**src/rtl/stall_bus_source_if.sv**
```systemverilog
`default_nettype none
// +--------------------------------------------------------------------------+
// | stall_bus_source_if : upstream byte stream + stall-capable bus signals    |
// | Rev 1.0                                                                   |
// +--------------------------------------------------------------------------+
interface stall_bus_source_if #(
  parameter int NUM    = 4,
  parameter int WIDTH  = 8,
  parameter int DROP_W = 8
);
  localparam int CNT_W = $clog2(NUM + 1);

  logic [WIDTH-1:0]  IN_data;
  logic              IN_valid;
  logic              IN_ready;
  logic              IN_flush;
  logic              IN_stall;
  logic [WIDTH-1:0]  OUT_data;
  logic              OUT_valid;
  logic [CNT_W-1:0]  OUT_count;
  logic [DROP_W-1:0] OUT_dropCnt;

  // master is the source block itself; slave is the producer/consumer side
  modport master (
    input  IN_data, IN_valid, IN_flush, IN_stall,
    output IN_ready, OUT_data, OUT_valid, OUT_count, OUT_dropCnt
  );

  modport slave (
    output IN_data, IN_valid, IN_flush, IN_stall,
    input  IN_ready, OUT_data, OUT_valid, OUT_count, OUT_dropCnt
  );
endinterface
`default_nettype wire

```
**src/rtl/stall_bus_source.sv**
```systemverilog
`default_nettype none
// +--------------------------------------------------------------------------+
// | stall_bus_source : FIFO-buffered byte source with stall-holding output    |
// | Rev 1.0                                                                   |
// +--------------------------------------------------------------------------+
module stall_bus_source #(
  parameter int NUM    = 4,
  parameter int WIDTH  = 8,
  parameter int DROP_W = 8
) (
  input wire                  clk,
  input wire                  rst_n,
  stall_bus_source_if.master  bus
);
  localparam int PTR_W = $clog2(NUM);
  localparam int CNT_W = $clog2(NUM + 1);
  localparam logic [CNT_W-1:0] C_FULL_CNT = CNT_W'(NUM);

  logic [WIDTH-1:0]  mem_q [NUM];
  logic [PTR_W-1:0]  wr_ptr_q, wr_ptr_d;
  logic [PTR_W-1:0]  rd_ptr_q, rd_ptr_d;
  logic [CNT_W-1:0]  count_q, count_d;
  logic [WIDTH-1:0]  out_data_q, out_data_d;
  logic              out_valid_q, out_valid_d;
  logic [DROP_W-1:0] drop_cnt_q, drop_cnt_d;

  logic w_in_ready;
  logic w_accept;
  logic w_push;
  logic w_drop;
  logic w_adv;
  logic w_pop;

  // Full/empty come from the count register; pointers alone cannot tell them apart.
  assign w_in_ready = (count_q < C_FULL_CNT) && !bus.IN_flush;
  assign w_accept   = bus.IN_valid && w_in_ready;
  assign w_push     = w_accept && (|bus.IN_data);
  assign w_drop     = w_accept && !(|bus.IN_data);
  assign w_adv      = !out_valid_q || !bus.IN_stall;
  assign w_pop      = w_adv && (count_q != '0) && !bus.IN_flush;

  always_comb begin
    wr_ptr_d    = wr_ptr_q;
    rd_ptr_d    = rd_ptr_q;
    count_d     = count_q;
    out_data_d  = out_data_q;
    out_valid_d = out_valid_q;
    drop_cnt_d  = drop_cnt_q;

    if (w_drop && (drop_cnt_q != '1)) begin
      drop_cnt_d = drop_cnt_q + DROP_W'(1);
    end

    if (bus.IN_flush) begin
      wr_ptr_d    = '0;
      rd_ptr_d    = '0;
      count_d     = '0;
      out_data_d  = '0;
      out_valid_d = 1'b0;
    end else begin
      if (w_push) begin
        wr_ptr_d = wr_ptr_q + PTR_W'(1);
      end
      if (w_pop) begin
        rd_ptr_d    = rd_ptr_q + PTR_W'(1);
        out_data_d  = mem_q[rd_ptr_q];
        out_valid_d = 1'b1;
      end else if (w_adv) begin
        out_data_d  = '0;
        out_valid_d = 1'b0;
      end
      count_d = count_q + CNT_W'(w_push) - CNT_W'(w_pop);
    end
  end

  always_ff @(posedge clk or negedge rst_n) begin
    if (!rst_n) begin
      wr_ptr_q    <= '0;
      rd_ptr_q    <= '0;
      count_q     <= '0;
      out_data_q  <= '0;
      out_valid_q <= 1'b0;
      drop_cnt_q  <= '0;
    end else begin
      wr_ptr_q    <= wr_ptr_d;
      rd_ptr_q    <= rd_ptr_d;
      count_q     <= count_d;
      out_data_q  <= out_data_d;
      out_valid_q <= out_valid_d;
      drop_cnt_q  <= drop_cnt_d;
    end
  end

  // Storage is intentionally left unreset; only entries below count are ever read.
  always_ff @(posedge clk) begin
    if (w_push) begin
      mem_q[wr_ptr_q] <= bus.IN_data;
    end
  end

  assign bus.IN_ready    = w_in_ready;
  assign bus.OUT_data    = out_data_q;
  assign bus.OUT_valid   = out_valid_q;
  assign bus.OUT_count   = count_q;
  assign bus.OUT_dropCnt = drop_cnt_q;

endmodule
`default_nettype wire

```
**src/flat_wrapper.sv**
```systemverilog
// flat-port wrapper written by rule: the top's interface ports become plain ports
module stall_bus_source_flat 
#(
  parameter int NUM    = 4,
  parameter int WIDTH  = 8,
  parameter int DROP_W = 8
)
  (clk, rst_n, bus_IN_data, bus_IN_valid, bus_IN_flush, bus_IN_stall, bus_IN_ready, bus_OUT_data, bus_OUT_valid, bus_OUT_count, bus_OUT_dropCnt);
  stall_bus_source_if #(.NUM(NUM), .WIDTH(WIDTH), .DROP_W(DROP_W)) bus_i ();
  input wire clk;
  input wire rst_n;
  input wire logic [$bits(bus_i.IN_data)-1:0] bus_IN_data;
  input wire logic [$bits(bus_i.IN_valid)-1:0] bus_IN_valid;
  input wire logic [$bits(bus_i.IN_flush)-1:0] bus_IN_flush;
  input wire logic [$bits(bus_i.IN_stall)-1:0] bus_IN_stall;
  output wire logic [$bits(bus_i.IN_ready)-1:0] bus_IN_ready;
  output wire logic [$bits(bus_i.OUT_data)-1:0] bus_OUT_data;
  output wire logic [$bits(bus_i.OUT_valid)-1:0] bus_OUT_valid;
  output wire logic [$bits(bus_i.OUT_count)-1:0] bus_OUT_count;
  output wire logic [$bits(bus_i.OUT_dropCnt)-1:0] bus_OUT_dropCnt;
  assign bus_i.IN_data = bus_IN_data;
  assign bus_i.IN_valid = bus_IN_valid;
  assign bus_i.IN_flush = bus_IN_flush;
  assign bus_i.IN_stall = bus_IN_stall;
  assign bus_IN_ready = bus_i.IN_ready;
  assign bus_OUT_data = bus_i.OUT_data;
  assign bus_OUT_valid = bus_i.OUT_valid;
  assign bus_OUT_count = bus_i.OUT_count;
  assign bus_OUT_dropCnt = bus_i.OUT_dropCnt;
  stall_bus_source #(.NUM(NUM), .WIDTH(WIDTH), .DROP_W(DROP_W)) u_core (.clk(clk), .rst_n(rst_n), .bus(bus_i));
endmodule
```
**config.mk**
```make
export PLATFORM = asap7
export DESIGN_NAME = stall_bus_source_flat
export DESIGN_NICKNAME = d
export VERILOG_FILES = /design/src/rtl/stall_bus_source_if.sv /design/src/rtl/stall_bus_source.sv /design/src/flat_wrapper.sv
export SDC_FILE = /design/constraint.sdc
export NUM_CORES = 1
export LEC_CHECK = 0
export ABC_CLOCK_PERIOD_IN_PS = 260
export BUFFER_PORTS_ARGS = -buffer_cell BUFx4_ASAP7_75t_R
export CAP_MARGIN = 25
export CORE_ASPECT_RATIO = 0.5
export CORE_UTILIZATION = 55
export CORNER = BC
export DETAILED_ROUTE_END_ITERATION = 8
export GPL_ROUTABILITY_DRIVEN = 0
export PLACE_DENSITY = 0.77
export RECOVER_POWER = 50
export SLEW_MARGIN = 20
export SYNTH_ARGS = -nofsm -noshare
export SYNTH_HDL_FRONTEND = slang
export SYNTH_SLANG_ARGS = --single-unit
```
**constraint.sdc**
```tcl
# times in ps, capacitances in fF
create_clock -name clk -period 260 [get_ports clk]
set_clock_uncertainty 5 [all_clocks]
set_input_delay 39 -clock clk [delete_from_list [all_inputs] [get_ports clk]]
set_output_delay 39 -clock clk [all_outputs]
set_load 2 [all_outputs]
```
[Yosys cells after proc, flatten, opt, wreduce, memory -nomap -nowiden]
Memories as Yosys holds them, arrays and structs flattened.
Cells that the tools add are included.
Storage, ports and cells
  register bits: 24
  RAM bits: 32
  bits of input ports: 13
  memories kept: 1
Cells by class
  $add $sub $neg: 5
  order comparisons: 1
  equality and inequality tests: 1
  mux-type cells: 13
  reduce and logical (&&, ||, !) cells: 17
Memory list
  u_core.mem_q: depth 4, width 8, read ports 1, clocked after memory_dff 0, wr ports 1, line stall_bus_source.sv:19  | logic [WIDTH-1:0] mem_q [NUM];
Operator list (count)
  2-to-1 mux 8 bit: 3
  adder 8 x 1 -> 8 bit (second input constant): 1
  2-to-1 mux 2 bit: 4
  != test 8 bit (second input constant): 1
  OR reduction 8 bit: 1
  logical AND 1 bit: 7
  nonzero test 3 bit: 2
  2-to-1 mux 1 bit: 5
  adder 2 x 1 -> 2 bit (second input constant): 2
  logical NOT 1 bit: 4
  nonzero test 2 bit: 2
  adder 3 x 1 -> 3 bit: 1
  < comparator 3 bit (second input constant): 1
  2-to-1 mux 3 bit: 1
  subtractor 3 x 1 -> 3 bit: 1
  logical OR 1 bit: 1

[Longest topological paths before layout]
Gate-level depths: netlist of run 1.
  depth after elaboration: 7
  depth in mapped cells: 7
  depth with buffers taken out: 6

[Least setup slack after synthesis of run 1]
OpenSTA, ideal clock, no wires.
  kind: reg2reg
  start point: register u_core.count_q[2], in the netlist u_core.bus.OUT_count[2]
  end point: register u_core.count_q[2], in the netlist u_core.bus.OUT_count[2]
  data arrival time: 196.2 ps
  data required time: 240.4 ps
  setup slack: 44.2 ps
  cell stages (with the launch flop): 8
  buffers on the path: 1
  period minus slack after synthesis: 215.8 ps
  path through: DFFASRHQNx1 AND3x1 AOI211x1 BUFx2 AND2x2 FAx1 MAJx2 AND2x2
On the way
  cells in the longest elaborated chain, start to end: 7
RTL lines
  start: declaration: line stall_bus_source.sv:22  | logic [CNT_W-1:0] count_q, count_d;
  start signal: assignment: line stall_bus_source.sv:87  | count_q <= count_d;
  < comparator 3 bit: line stall_bus_source.sv:35  | assign w_in_ready = (count_q < C_FULL_CNT) && !bus.IN_flush;
  logical AND 1 bit: line stall_bus_source.sv:35
  logical AND 1 bit: line stall_bus_source.sv:36  | assign w_accept = bus.IN_valid && w_in_ready;
  logical AND 1 bit: line stall_bus_source.sv:37  | assign w_push = w_accept && (|bus.IN_data);
  adder 3 x 1 -> 3 bit: line stall_bus_source.sv:72  | count_d = count_q + CNT_W'(w_push) - CNT_W'(w_pop);
  subtractor 3 x 1 -> 3 bit *: line stall_bus_source.sv:72
  2-to-1 mux 3 bit *: line stall_bus_source.sv:54  | if (bus.IN_flush) begin
  via u_core.count_d[2]: line stall_bus_source.sv:22
Mark *: on every way through the listed nets, which the timed path passes. The rest lies on a longest branch.
A chain may end at the register's enable or synchronous reset.

[Final worst setup path of run 1]
Ends and elaborated chain as after synthesis.

==> results.cfg, run 1 <==
[status]
status = complete, no violations

[worst_setup_path]
critPathArrivalTime_ps = 252
path_max_fanout = 17
crit_family = simple AND/OR/NAND/NOR gates
slowest_delay_ps = 60
crit_required_ps = 290
endpoint_kind = flop
cp-start-kind = flop
path_cells = INVx3 > OR3x1 > AO211x2 > FAx1 > MAJx2 > AND2x2
cp_num_buf_inv = 1
critPathSlowestCell = DFFASRHQNx1
critPathKind = reg -> reg

[drt]
drt-m2-wl_um = 323
dr_total_vias = 3035
wl_m4_um = 95
drt_wl_total_um = 779
drt_iter0_drc = 47
viasPerCell = 7.46
firstDrtPassIters = 4
wl_per_cell_um = 1.91
drc = 0
ant_nets = 0
wl_m3_um = 326

[clock_tree]
h-tree-depth = 2
cts_resized = 0
clock-sinks = 56
cts.clk_slew.worst_paths_ps = 22
root_buffer = BUFx4
numCtsBuffers = 5
clk_latency_ps = 44
cts_tree = built
cts_setup_buffers = 0
clk_path_buf_depth = 2

[placed_design]
io_buffer_count = 33
hpwl_um = 577
dpl.cell_count = 398

[yosys]
synth_seq_cells = 56
yosysUniqueCellTypes = 33
ys.flop_type = DFFHQNx1
ys_seq_area_share_pct = 44.5
synth.avg_cell_area_um2 = 0.132
synthesis.area_um2 = 41.4
synthArstFlopShare_pct = 42.9
syn_inst = 313
yosys_warnings = 1

[pwr]
netSwitchingPower_mw = 0.390
switching_share_pct = 32.9
intPower_mw = 0.793
ir_drop_mv = 9.20
power_density_mw_per_mm2 = 25400
cellLeakagePower_nw = 27.2
clockPowerShare_pct = 14.6
p_comb_share_pct = 39.3
seqPwrFrac_pct = 46.0
total_power_mw = 1.18

[cells_and_area]
diodes = 0
multi_input_area_um2 = 18.7
ff_latch_area_um2 = 18.4
final_util_pct = 64.3
fin_cells = 407
fillCellCount = 389
final_nets = 376
synthToLayoutAreaGrowth_pct = 12.6
drive_gt1_share_pct = 25.3

[hold_path]
hp-class = in -> reg

[die]
fp.coreArea_um2 = 72.5
die_w_um = 14.3
dieArea_um2 = 116
std_cell_rows = 22
die_h_um = 8.14
io_pins = 34
start_util_pct = 57.2

[global_routing]
first_global_vias = 2673
overflow = 0
grt_pass1_wl_um = 1270
track_usage_pct = 8.39
grt_max_degree = 36

[sta]
slew_headroom_pct = 72.3
setup_viol = 0
hold_viol = 0
setup_tns_ps = 0
tightestPinTransition_ps = 88.7
fin_crit_ps = 222
rsz0062_at_grt = no
max_freq_mhz = 4500
maxSlewViolCount = 0
fin_crit_sh_pct = 85.5

[job]
max_cap_violations = 0
## layout by cell type, fill, tap and decap left out, types with 11 or more instances in the layout
| cell | synthesis | layout |
|---|---|---|
| NAND2x1 | 17 | 17 |
| INVx1 | 56 | 56 |
| AND4x1 | 24 | 24 |
| DFFASRHQNx1 | 24 | 24 |
| OR4x1 | 14 | 14 |
| DFFHQNx1 | 32 | 32 |
| BUFx4 | 0 | 37 |
| TIEHIx1 | 1 | 24 |
| OA21x2 | 18 | 18 |
| AND3x1 | 11 | 11 |
| OA211x2 | 16 | 16 |
| AO21x1 | 31 | 31 |
## registers in the layout, summed over array words and instances, names as in the netlist
name,count
u_core.rd_ptr_q,2
u_core.mem_q,32
u_core.bus.OUT_data,8
u_core.bus.OUT_valid,1
u_core.bus.OUT_dropCnt,8
u_core.wr_ptr_q,2
u_core.bus.OUT_count,3
## per-stage QoR
stage               worst slack [ps]  hold WS [ps]  area (µm²)
floorplan                       44.2          17.1        42.4
global placement                54.3          30.9        45.8
detailed placement              51.8          31.2        45.8
CTS                             52.8          3.02        46.7
global route                    33.4          3.53        46.6
finish                          37.6          5.38        46.6
## repair_timing
action | 4_1_cts | 5_1_grt
hold buffers | 1 | 0
endpoints found under the hold margin | 24 | 0
endpoints found under the setup margin | 0 | 0
## cells in the mapped netlist (all sizes together) (2+ instances only)
| master | count | area (µm²) |
|---|---|---|
| AO221 | 2 | 0.292 |
| OA21 | 18 | 1.84 |
| DFFHQN | 32 | 9.33 |
| NAND2 | 17 | 1.49 |
| DFFASRHQN | 24 | 9.10 |
| OR3 | 7 | 0.627 |
| AND3 | 12 | 1.17 |
| AOI21 | 7 | 0.816 |
| AND4 | 24 | 2.45 |
| INV | 58 | 2.60 |
| OR5 | 3 | 0.350 |
| OR4 | 14 | 1.43 |
| BUF | 19 | 1.66 |
| XNOR2 | 4 | 0.700 |
| OA211 | 16 | 1.87 |
| NOR2 | 5 | 0.437 |
| AND5 | 5 | 0.758 |
| AO21 | 31 | 2.71 |
| AND2 | 5 | 0.437 |
| OAI21 | 3 | 0.350 |
## cell families after synthesis
| family | after synthesis | synth area share (%) |
|---|---|---|
| AO/OA/AOI/OAI | 79 | 20.0 |
| XOR/XNOR | 4 | 1.69 |
| adder cells (fa/ha/maj) | 2 | 0.809 |
| buffers and inverters | 77 | 10.3 |
| flip-flops | 56 | 44.5 |
| other | 1 | 0.106 |
| AND/OR/NAND/NOR | 94 | 22.7 |
## layout make-up
type	count	area share, %
well taps	44	2.75
flip-flops and latches	56	39.5
tie cells	24	2.25
inverters	58	5.56
clock buffers	7	1.63
repair buffers	38	8.03
clock inverters	1	0.188
multi-input cells	179	40.1
## final timing paths
path | slack, ps | end | start | cells past startpoint
max reg2reg | 38 | u_core.bus.OUT_count[2]$_DFF_PN0_ | u_core.bus.OUT_count[2]$_DFF_PN0_ | 6
max | 38 | u_core.bus.OUT_count[2]$_DFF_PN0_ | u_core.bus.OUT_count[2]$_DFF_PN0_ | 6
max in group asynchronous | 222 | u_core.bus.OUT_data[5]$_DFFE_PN0P_ | rst_n | 2
min reg2reg | 31 | u_core.mem_q[2][2]$_DFFE_PP_ | u_core.mem_q[2][2]$_DFFE_PP_ | 1
min in group asynchronous | 7 | u_core.bus.OUT_dropCnt[5]$_DFFE_PN0P_ | rst_n | 2
min | 5 | u_core.bus.OUT_valid$_DFFE_PN0P_ | bus_IN_flush | 2
## routing by layer
| layer | global-route usage (%) | share of wire [%] |
|---|---|---|
| M7 | 0 | 0 |
| M6 | 0 | 0 |
| M5 | 3.19 | 4.2 |
| M4 | 2.64 | 12 |
| M3 | 14.5 | 42 |
| M2 | 21.0 | 41 |
## power by group through the flow
| stage | clock network, mW | logic [mW] | registers, mW |
|---|---|---|---|
| CTS | 0.176 | 0.467 | 0.545 |
| global route | 0.183 | 0.488 | 0.550 |
| floorplan | 0 | 0.389 | 0.546 |
| finish | 0.173 | 0.466 | 0.544 |
| detailed placement | 0 | 0.466 | 0.557 |
| global placement | 0 | 0.458 | 0.555 |
Power figures use the tool's default switching activity.
==> inputs of run 2 (changes only) <==
--- a/config.mk
+++ b/config.mk
@@ -15,6 +15,7 @@
 export GPL_ROUTABILITY_DRIVEN = 0
 export PLACE_DENSITY = 0.77
 export RECOVER_POWER = 50
+export REMOVE_ABC_BUFFERS = 1
 export SLEW_MARGIN = 20
 export SYNTH_ARGS = -nofsm -noshare
 export SYNTH_HDL_FRONTEND = slang
==> run 2 against run 1 <==
Effect of this change: first-iteration DRC count up 45%; worst hold slack worse by 1.4 ps; final area about the same; fmax up 1.2%; non-clock buffer count up 1; global-route usage up 0.075 points; sequential share of layout area about the same; final cell count up 0.25%; clock power down 7%; total power down 0.99%.
==> results.cfg, run 2 (same netlist as run 1, synthesis figures left out) <==
[cells_and_area]
final_common_cell = INVx1
largest_reg_flops = 32
fin_cells = 408
final_nets = 377
drive_gt1_share_pct = 25.5
synthToLayoutAreaGrowth_pct = 12.5
diodes = 0
top_register = u_core.mem_q
multi_input_area_um2 = 18.7
fillCellCount = 390
layout_common_cells = INVx1 (56), BUFx4 (37), DFFHQNx1 (32)
ff_latch_area_um2 = 18.4

[worst_setup_path]
endpoint_kind = flop
timing.rr.end = u_core.bus.OUT_count[2]$_DFF_PN0_
r2r_start = u_core.bus.OUT_count[2]$_DFF_PN0_
crit_required_ps = 291
rr_worst_depth = 6
reg2reg_slack_ps = 40
path_max_fanout = 17
critPathKind = reg -> reg
cp-start-kind = flop
critPathArrivalTime_ps = 250

[placed_design]
hpwl_um = 581
pre_cts_slack_ps = 50.7
io_buffer_count = 33
dpl.cell_count = 399

[sta]
setup_tns_ps = 0
maxSlewViolCount = 0
setup_ws_ps = 40.4
fin_crit_sh_pct = 84.5
max_freq_mhz = 4550
tightestPinTransition_ps = 98.7
fin_crit_ps = 220
hold_viol = 0
rsz0062_at_grt = no
setup_viol = 0
slew_headroom_pct = 69.1

[die]
io_pins = 34
die_w_um = 14.3
std_cell_rows = 22
dieArea_um2 = 116
fp.coreArea_um2 = 72.5
die_h_um = 8.14
start_util_pct = 57.2

[hold_path]
hp-start = bus_IN_flush
min_to = u_core.bus.OUT_valid$_DFFE_PN0P_
whs_path_depth = 2
hp-class = in -> reg

[pwr]
power_density_mw_per_mm2 = 25100
total_power_mw = 1.17
cellLeakagePower_nw = 27.2
ir_drop_mv = 7.63

[clock_tree]
numCtsBuffers = 5
h-tree-depth = 2
cts_setup_buffers = 0
clk_path_buf_depth = 2
clock-sinks = 56
clk_latency_ps = 45
cts_tree = built
cts.clk_slew.worst_paths_ps = 23
root_buffer = BUFx4

[drt]
drt_wl_total_um = 784
drc = 0
viasPerCell = 7.29
dr_total_vias = 2973
drt_iter0_drc = 68
ant_nets = 0
wl_per_cell_um = 1.92
firstDrtPassIters = 4

[status]
status = complete, no violations

[global_routing]
track_usage_pct = 8.47
first_global_vias = 2646
grt_max_degree = 36
grt_pass1_wl_um = 1280
overflow = 0

[job]
max_cap_violations = 0
run 2: changes by cell type in the layout (fill, tap and decap cells not counted), sizes merged:
cell,delta
INV,+1
run 2: worst max-delay path by stage:
stage,slack [ps],startpoint,depth (start not counted),end
2_1_floorplan,40,u_core.bus.OUT_valid$_DFFE_PN0P_,6,u_core.bus.OUT_count[2]$_DFF_PN0_
3_3_place_gp,53,bus_IN_flush,5,u_core.mem_q[2][0]$_DFFE_PP_
3_5_place_dp,51,bus_IN_data[0],6,u_core.bus.OUT_dropCnt[6]$_DFFE_PN0P_
4_1_cts,54,u_core.bus.OUT_count[2]$_DFF_PN0_,6,u_core.bus.OUT_count[2]$_DFF_PN0_
5_1_grt,34,u_core.bus.OUT_count[2]$_DFF_PN0_,5,u_core.bus.OUT_count[1]$_DFF_PN0_
6_report,40,u_core.bus.OUT_count[2]$_DFF_PN0_,6,u_core.bus.OUT_count[2]$_DFF_PN0_
run 2: area by class of cell:
type / instances / area share (%)
clock inverters: 2 / 0.313
clock buffers: 6 / 1.25
inverters: 58 / 5.57
well taps: 44 / 2.75
flip-flops and latches: 56 / 39.5
repair buffers: 39 / 8.23
tie cells: 24 / 2.25
multi-input cells: 179 / 40.1
run 2: layer usage:
layer / vias to the layer above / share of wire (%) / wire, µm / track usage (%)
M1: 1151 / - / - / -
M2: 1591 / 41 / 321 / 21.4
M3: 202 / 45 / 349 / 15.1
M4: 29 / 11 / 87 / 2.43
M5: 0 / 3.2 / 25 / 2.56
M6: 0 / 0 / 0 / 0
M7: - / 0 / 0 / 0
run 2: power breakdown:
group | switching, mW | total (mW) | internal [mW]
registers | 0.0673 | 0.545 | 0.478
logic | 0.221 | 0.466 | 0.245
clock network | 0.105 | 0.161 | 0.0558
run 2: critical path, cell delays in order, from the launching register on:
cell and delay [ps]:
DFFASRHQNx1 60, INVx3 11, OR3x1 52, AO211x2 29
FAx1 18, MAJx2 20, AND2x2 14
run 2: repair_timing:
| item | 4_1_cts | 5_1_grt |
|---|---|---|
| hold buffers | 1 | 0 |
| gates resized for setup | 0 | 0 |
| endpoints found under the hold margin | 24 | 0 |
run 2: per-stage QoR:
| step | util (%) | instance area [µm²] | hold WS, ps |
|---|---|---|---|
| 2_1_floorplan | - | 40.8 | 17.1 |
| 3_3_place_gp | 63.3 | 45.9 | 31.0 |
| 3_5_place_dp | 63.3 | 45.9 | 31.2 |
| 4_1_cts | 64.4 | 46.7 | 2.60 |
| 5_1_grt | 64.3 | 46.6 | 2.89 |
| 6_report | 64.3 | 46.6 | 4.00 |
==> inputs of run 3 (changes only) <==
--- a/config.mk
+++ b/config.mk
@@ -5,7 +5,7 @@
 export SDC_FILE = /design/constraint.sdc
 export NUM_CORES = 1
 export LEC_CHECK = 0
-export ABC_CLOCK_PERIOD_IN_PS = 260
+export ABC_CLOCK_PERIOD_IN_PS = 208
 export BUFFER_PORTS_ARGS = -buffer_cell BUFx4_ASAP7_75t_R
 export CAP_MARGIN = 25
 export CORE_ASPECT_RATIO = 0.5
==> constraint.sdc (replaced) <==
# times in ps, capacitances in fF
create_clock -name clk -period 208 [get_ports clk]
set_clock_uncertainty 5 [all_clocks]
set_input_delay 31.2 -clock clk [delete_from_list [all_inputs] [get_ports clk]]
set_output_delay 31.2 -clock clk [all_outputs]
set_load 2 [all_outputs]
==> run 3 against run 2 <==
Effect of this change: sequential share of layout area down 0.63 points; worst hold slack lost 0.41 ps; combinational power grew 29%; first-iteration DRC count grew 76%; flip-flop and latch count stayed put; critical path depth fell by 2; clock power increased by 27%; global-route usage is 0.58 points higher; setup slack worse by 32 ps; register-to-register slack got worse by 32 ps; final area up 1.6%; largest power group unchanged; highest routed layer unchanged.
==> results.cfg, run 3 (same netlist as run 1, synthesis figures left out) <==
[hold_path]
hp-class = in -> reg
hp-start = bus_IN_stall
whs_path_depth = 3
min_to = u_core.bus.OUT_valid$_DFFE_PN0P_

[placed_design]
placed_area_um2 = 46.6
io_buffer_count = 33
hpwl_um = 604
dpl.cell_count = 407

[drt]
dr_total_vias = 3117
drc = 0
ant_nets = 0
wl_m3_um = 377
wl_per_cell_um = 1.99
drt-m2-wl_um = 341
drt_iter0_drc = 120
drt_wl_total_um = 832
firstDrtPassIters = 3
viasPerCell = 7.46
wl_m4_um = 87

[die]
die_w_um = 14.3
dieArea_um2 = 116
std_cell_rows = 22
start_util_pct = 57.2
die_h_um = 8.14
fp.coreArea_um2 = 72.5
io_pins = 34

[clock_tree]
cts_resized = 0
cts_tree = built
cts.clk_slew.worst_paths_ps = 23
clk_path_buf_depth = 2
h-tree-depth = 2
clk_latency_ps = 45
root_buffer = BUFx4
clock-sinks = 56
numCtsBuffers = 5

[sta]
tightestPinTransition_ps = 130
fin_crit_ps = 199
slew_headroom_pct = 59.4
maxSlewViolCount = 0
max_freq_mhz = 5010
setup_viol = 0
hold_viol = 0
rsz0062_at_grt = no
fin_crit_sh_pct = 95.9

[pwr]
power_density_mw_per_mm2 = 31300
total_power_mw = 1.48
cellLeakagePower_nw = 27.9
ir_drop_mv = 10.1

[status]
status = complete, no violations

[worst_setup_path]
critPathArrivalTime_ps = 231
timing.rr.end = u_core.mem_q[0][0]$_DFFE_PP_
slowest_delay_ps = 58
rr_worst_depth = 4
cp-start-kind = flop
critPathKind = reg -> reg
r2r_start = u_core.bus.OUT_count[2]$_DFF_PN0_
critPathSlowestCell = DFFASRHQNx1
crit_required_ps = 239
crit_cells = 4
crit_family = simple AND/OR/NAND/NOR gates
cp_num_buf_inv = 1
reg2reg_slack_ps = 9
path_cells = AND3x1 > BUFx3 > AND4x1 > AO21x1
path_max_fanout = 25
endpoint_kind = flop

[global_routing]
grt_max_degree = 36
grt_pass1_wl_um = 1370
first_global_vias = 2824
overflow = 0
track_usage_pct = 9.05

[cells_and_area]
synthToLayoutAreaGrowth_pct = 14.3
design_area_um2 = 47.4
multi_input_area_um2 = 18.6
fin_cells = 418
diodes = 0
final_util_pct = 65.3
ff_latch_area_um2 = 18.4
top_register = u_core.mem_q
drive_gt1_share_pct = 27.5
fillCellCount = 401
layout_common_cells = INVx1 (56), BUFx4 (37), DFFHQNx1 (32)
largest_reg_flops = 32
final_nets = 387
final_common_cell = INVx1

[job]
max_cap_violations = 0
[run 3: cell count changes in the layout (fill, tap and decap cells not counted)]
cell and change:
OR3x1 -1, BUFx4f +1, AND3x1 +1, INVx2 +1, BUFx2 +3, INVx3 -2, OR3x2 +1, AND3x4 -1
BUFx3 +7
[run 3: worst max-delay path by stage]
stage | from | to | slack [ps]
floorplan | u_core.bus.OUT_valid$_DFFE_PN0P_ | u_core.bus.OUT_count[2]$_DFF_PN0_ | -12
global placement | bus_IN_data[5] | u_core.mem_q[3][7]$_DFFE_PP_ | 11
detailed placement | bus_IN_data[5] | u_core.mem_q[3][5]$_DFFE_PP_ | 10
CTS | u_core.bus.OUT_count[2]$_DFF_PN0_ | u_core.bus.OUT_count[2]$_DFF_PN0_ | 13
global route | u_core.bus.OUT_count[2]$_DFF_PN0_ | u_core.mem_q[1][0]$_DFFE_PP_ | 6
finish | u_core.bus.OUT_count[2]$_DFF_PN0_ | u_core.mem_q[0][0]$_DFFE_PP_ | 9
[run 3: power by group]
group | total (mW) | switching, mW | internal, mW
clock network | 0.205 | 0.128 | 0.0776
registers | 0.675 | 0.0782 | 0.597
logic | 0.602 | 0.288 | 0.314
[run 3: per-layer routing]
layer | global-route usage (%) | share of wire, %
M3 | 16.7 | 45
M6 | 0 | 0
M2 | 22.8 | 41
M5 | 2.56 | 3.0
M4 | 2.23 | 10
M7 | 0 | 0
[run 3: repair_timing]
action | CTS | global route
hold buffers | 3 | 0
setup buffers | 0 | 0
endpoints found under the hold margin | 24 | 0
[run 3: tightest hold or removal path, cell delays in order]
cell     delay [ps]
BUFx4            18
NAND2x1          11
AOI21x1           7
[run 3: area by class of cell]
cell class | count | area share (%)
timing repair buffer | 49 | 9.85
inverter | 58 | 5.48
tap | 44 | 2.71
sequential | 56 | 38.9
clock buffer | 7 | 1.48
tie | 24 | 2.22
clock inverter | 1 | 0.123
multi-input combinational | 179 | 39.2
[run 3: metrics by stage]
stage / worst slack (ps) / TNS, ps / hold WS, ps
global placement: 10.8 / 0 / 31.1
finish: 8.58 / 0 / 3.59
global route: 5.99 / 0 / 1.73
detailed placement: 9.96 / 0 / 31.2
CTS: 13.1 / 0 / 2.78
floorplan: -11.9 / -16.2 / 9.30
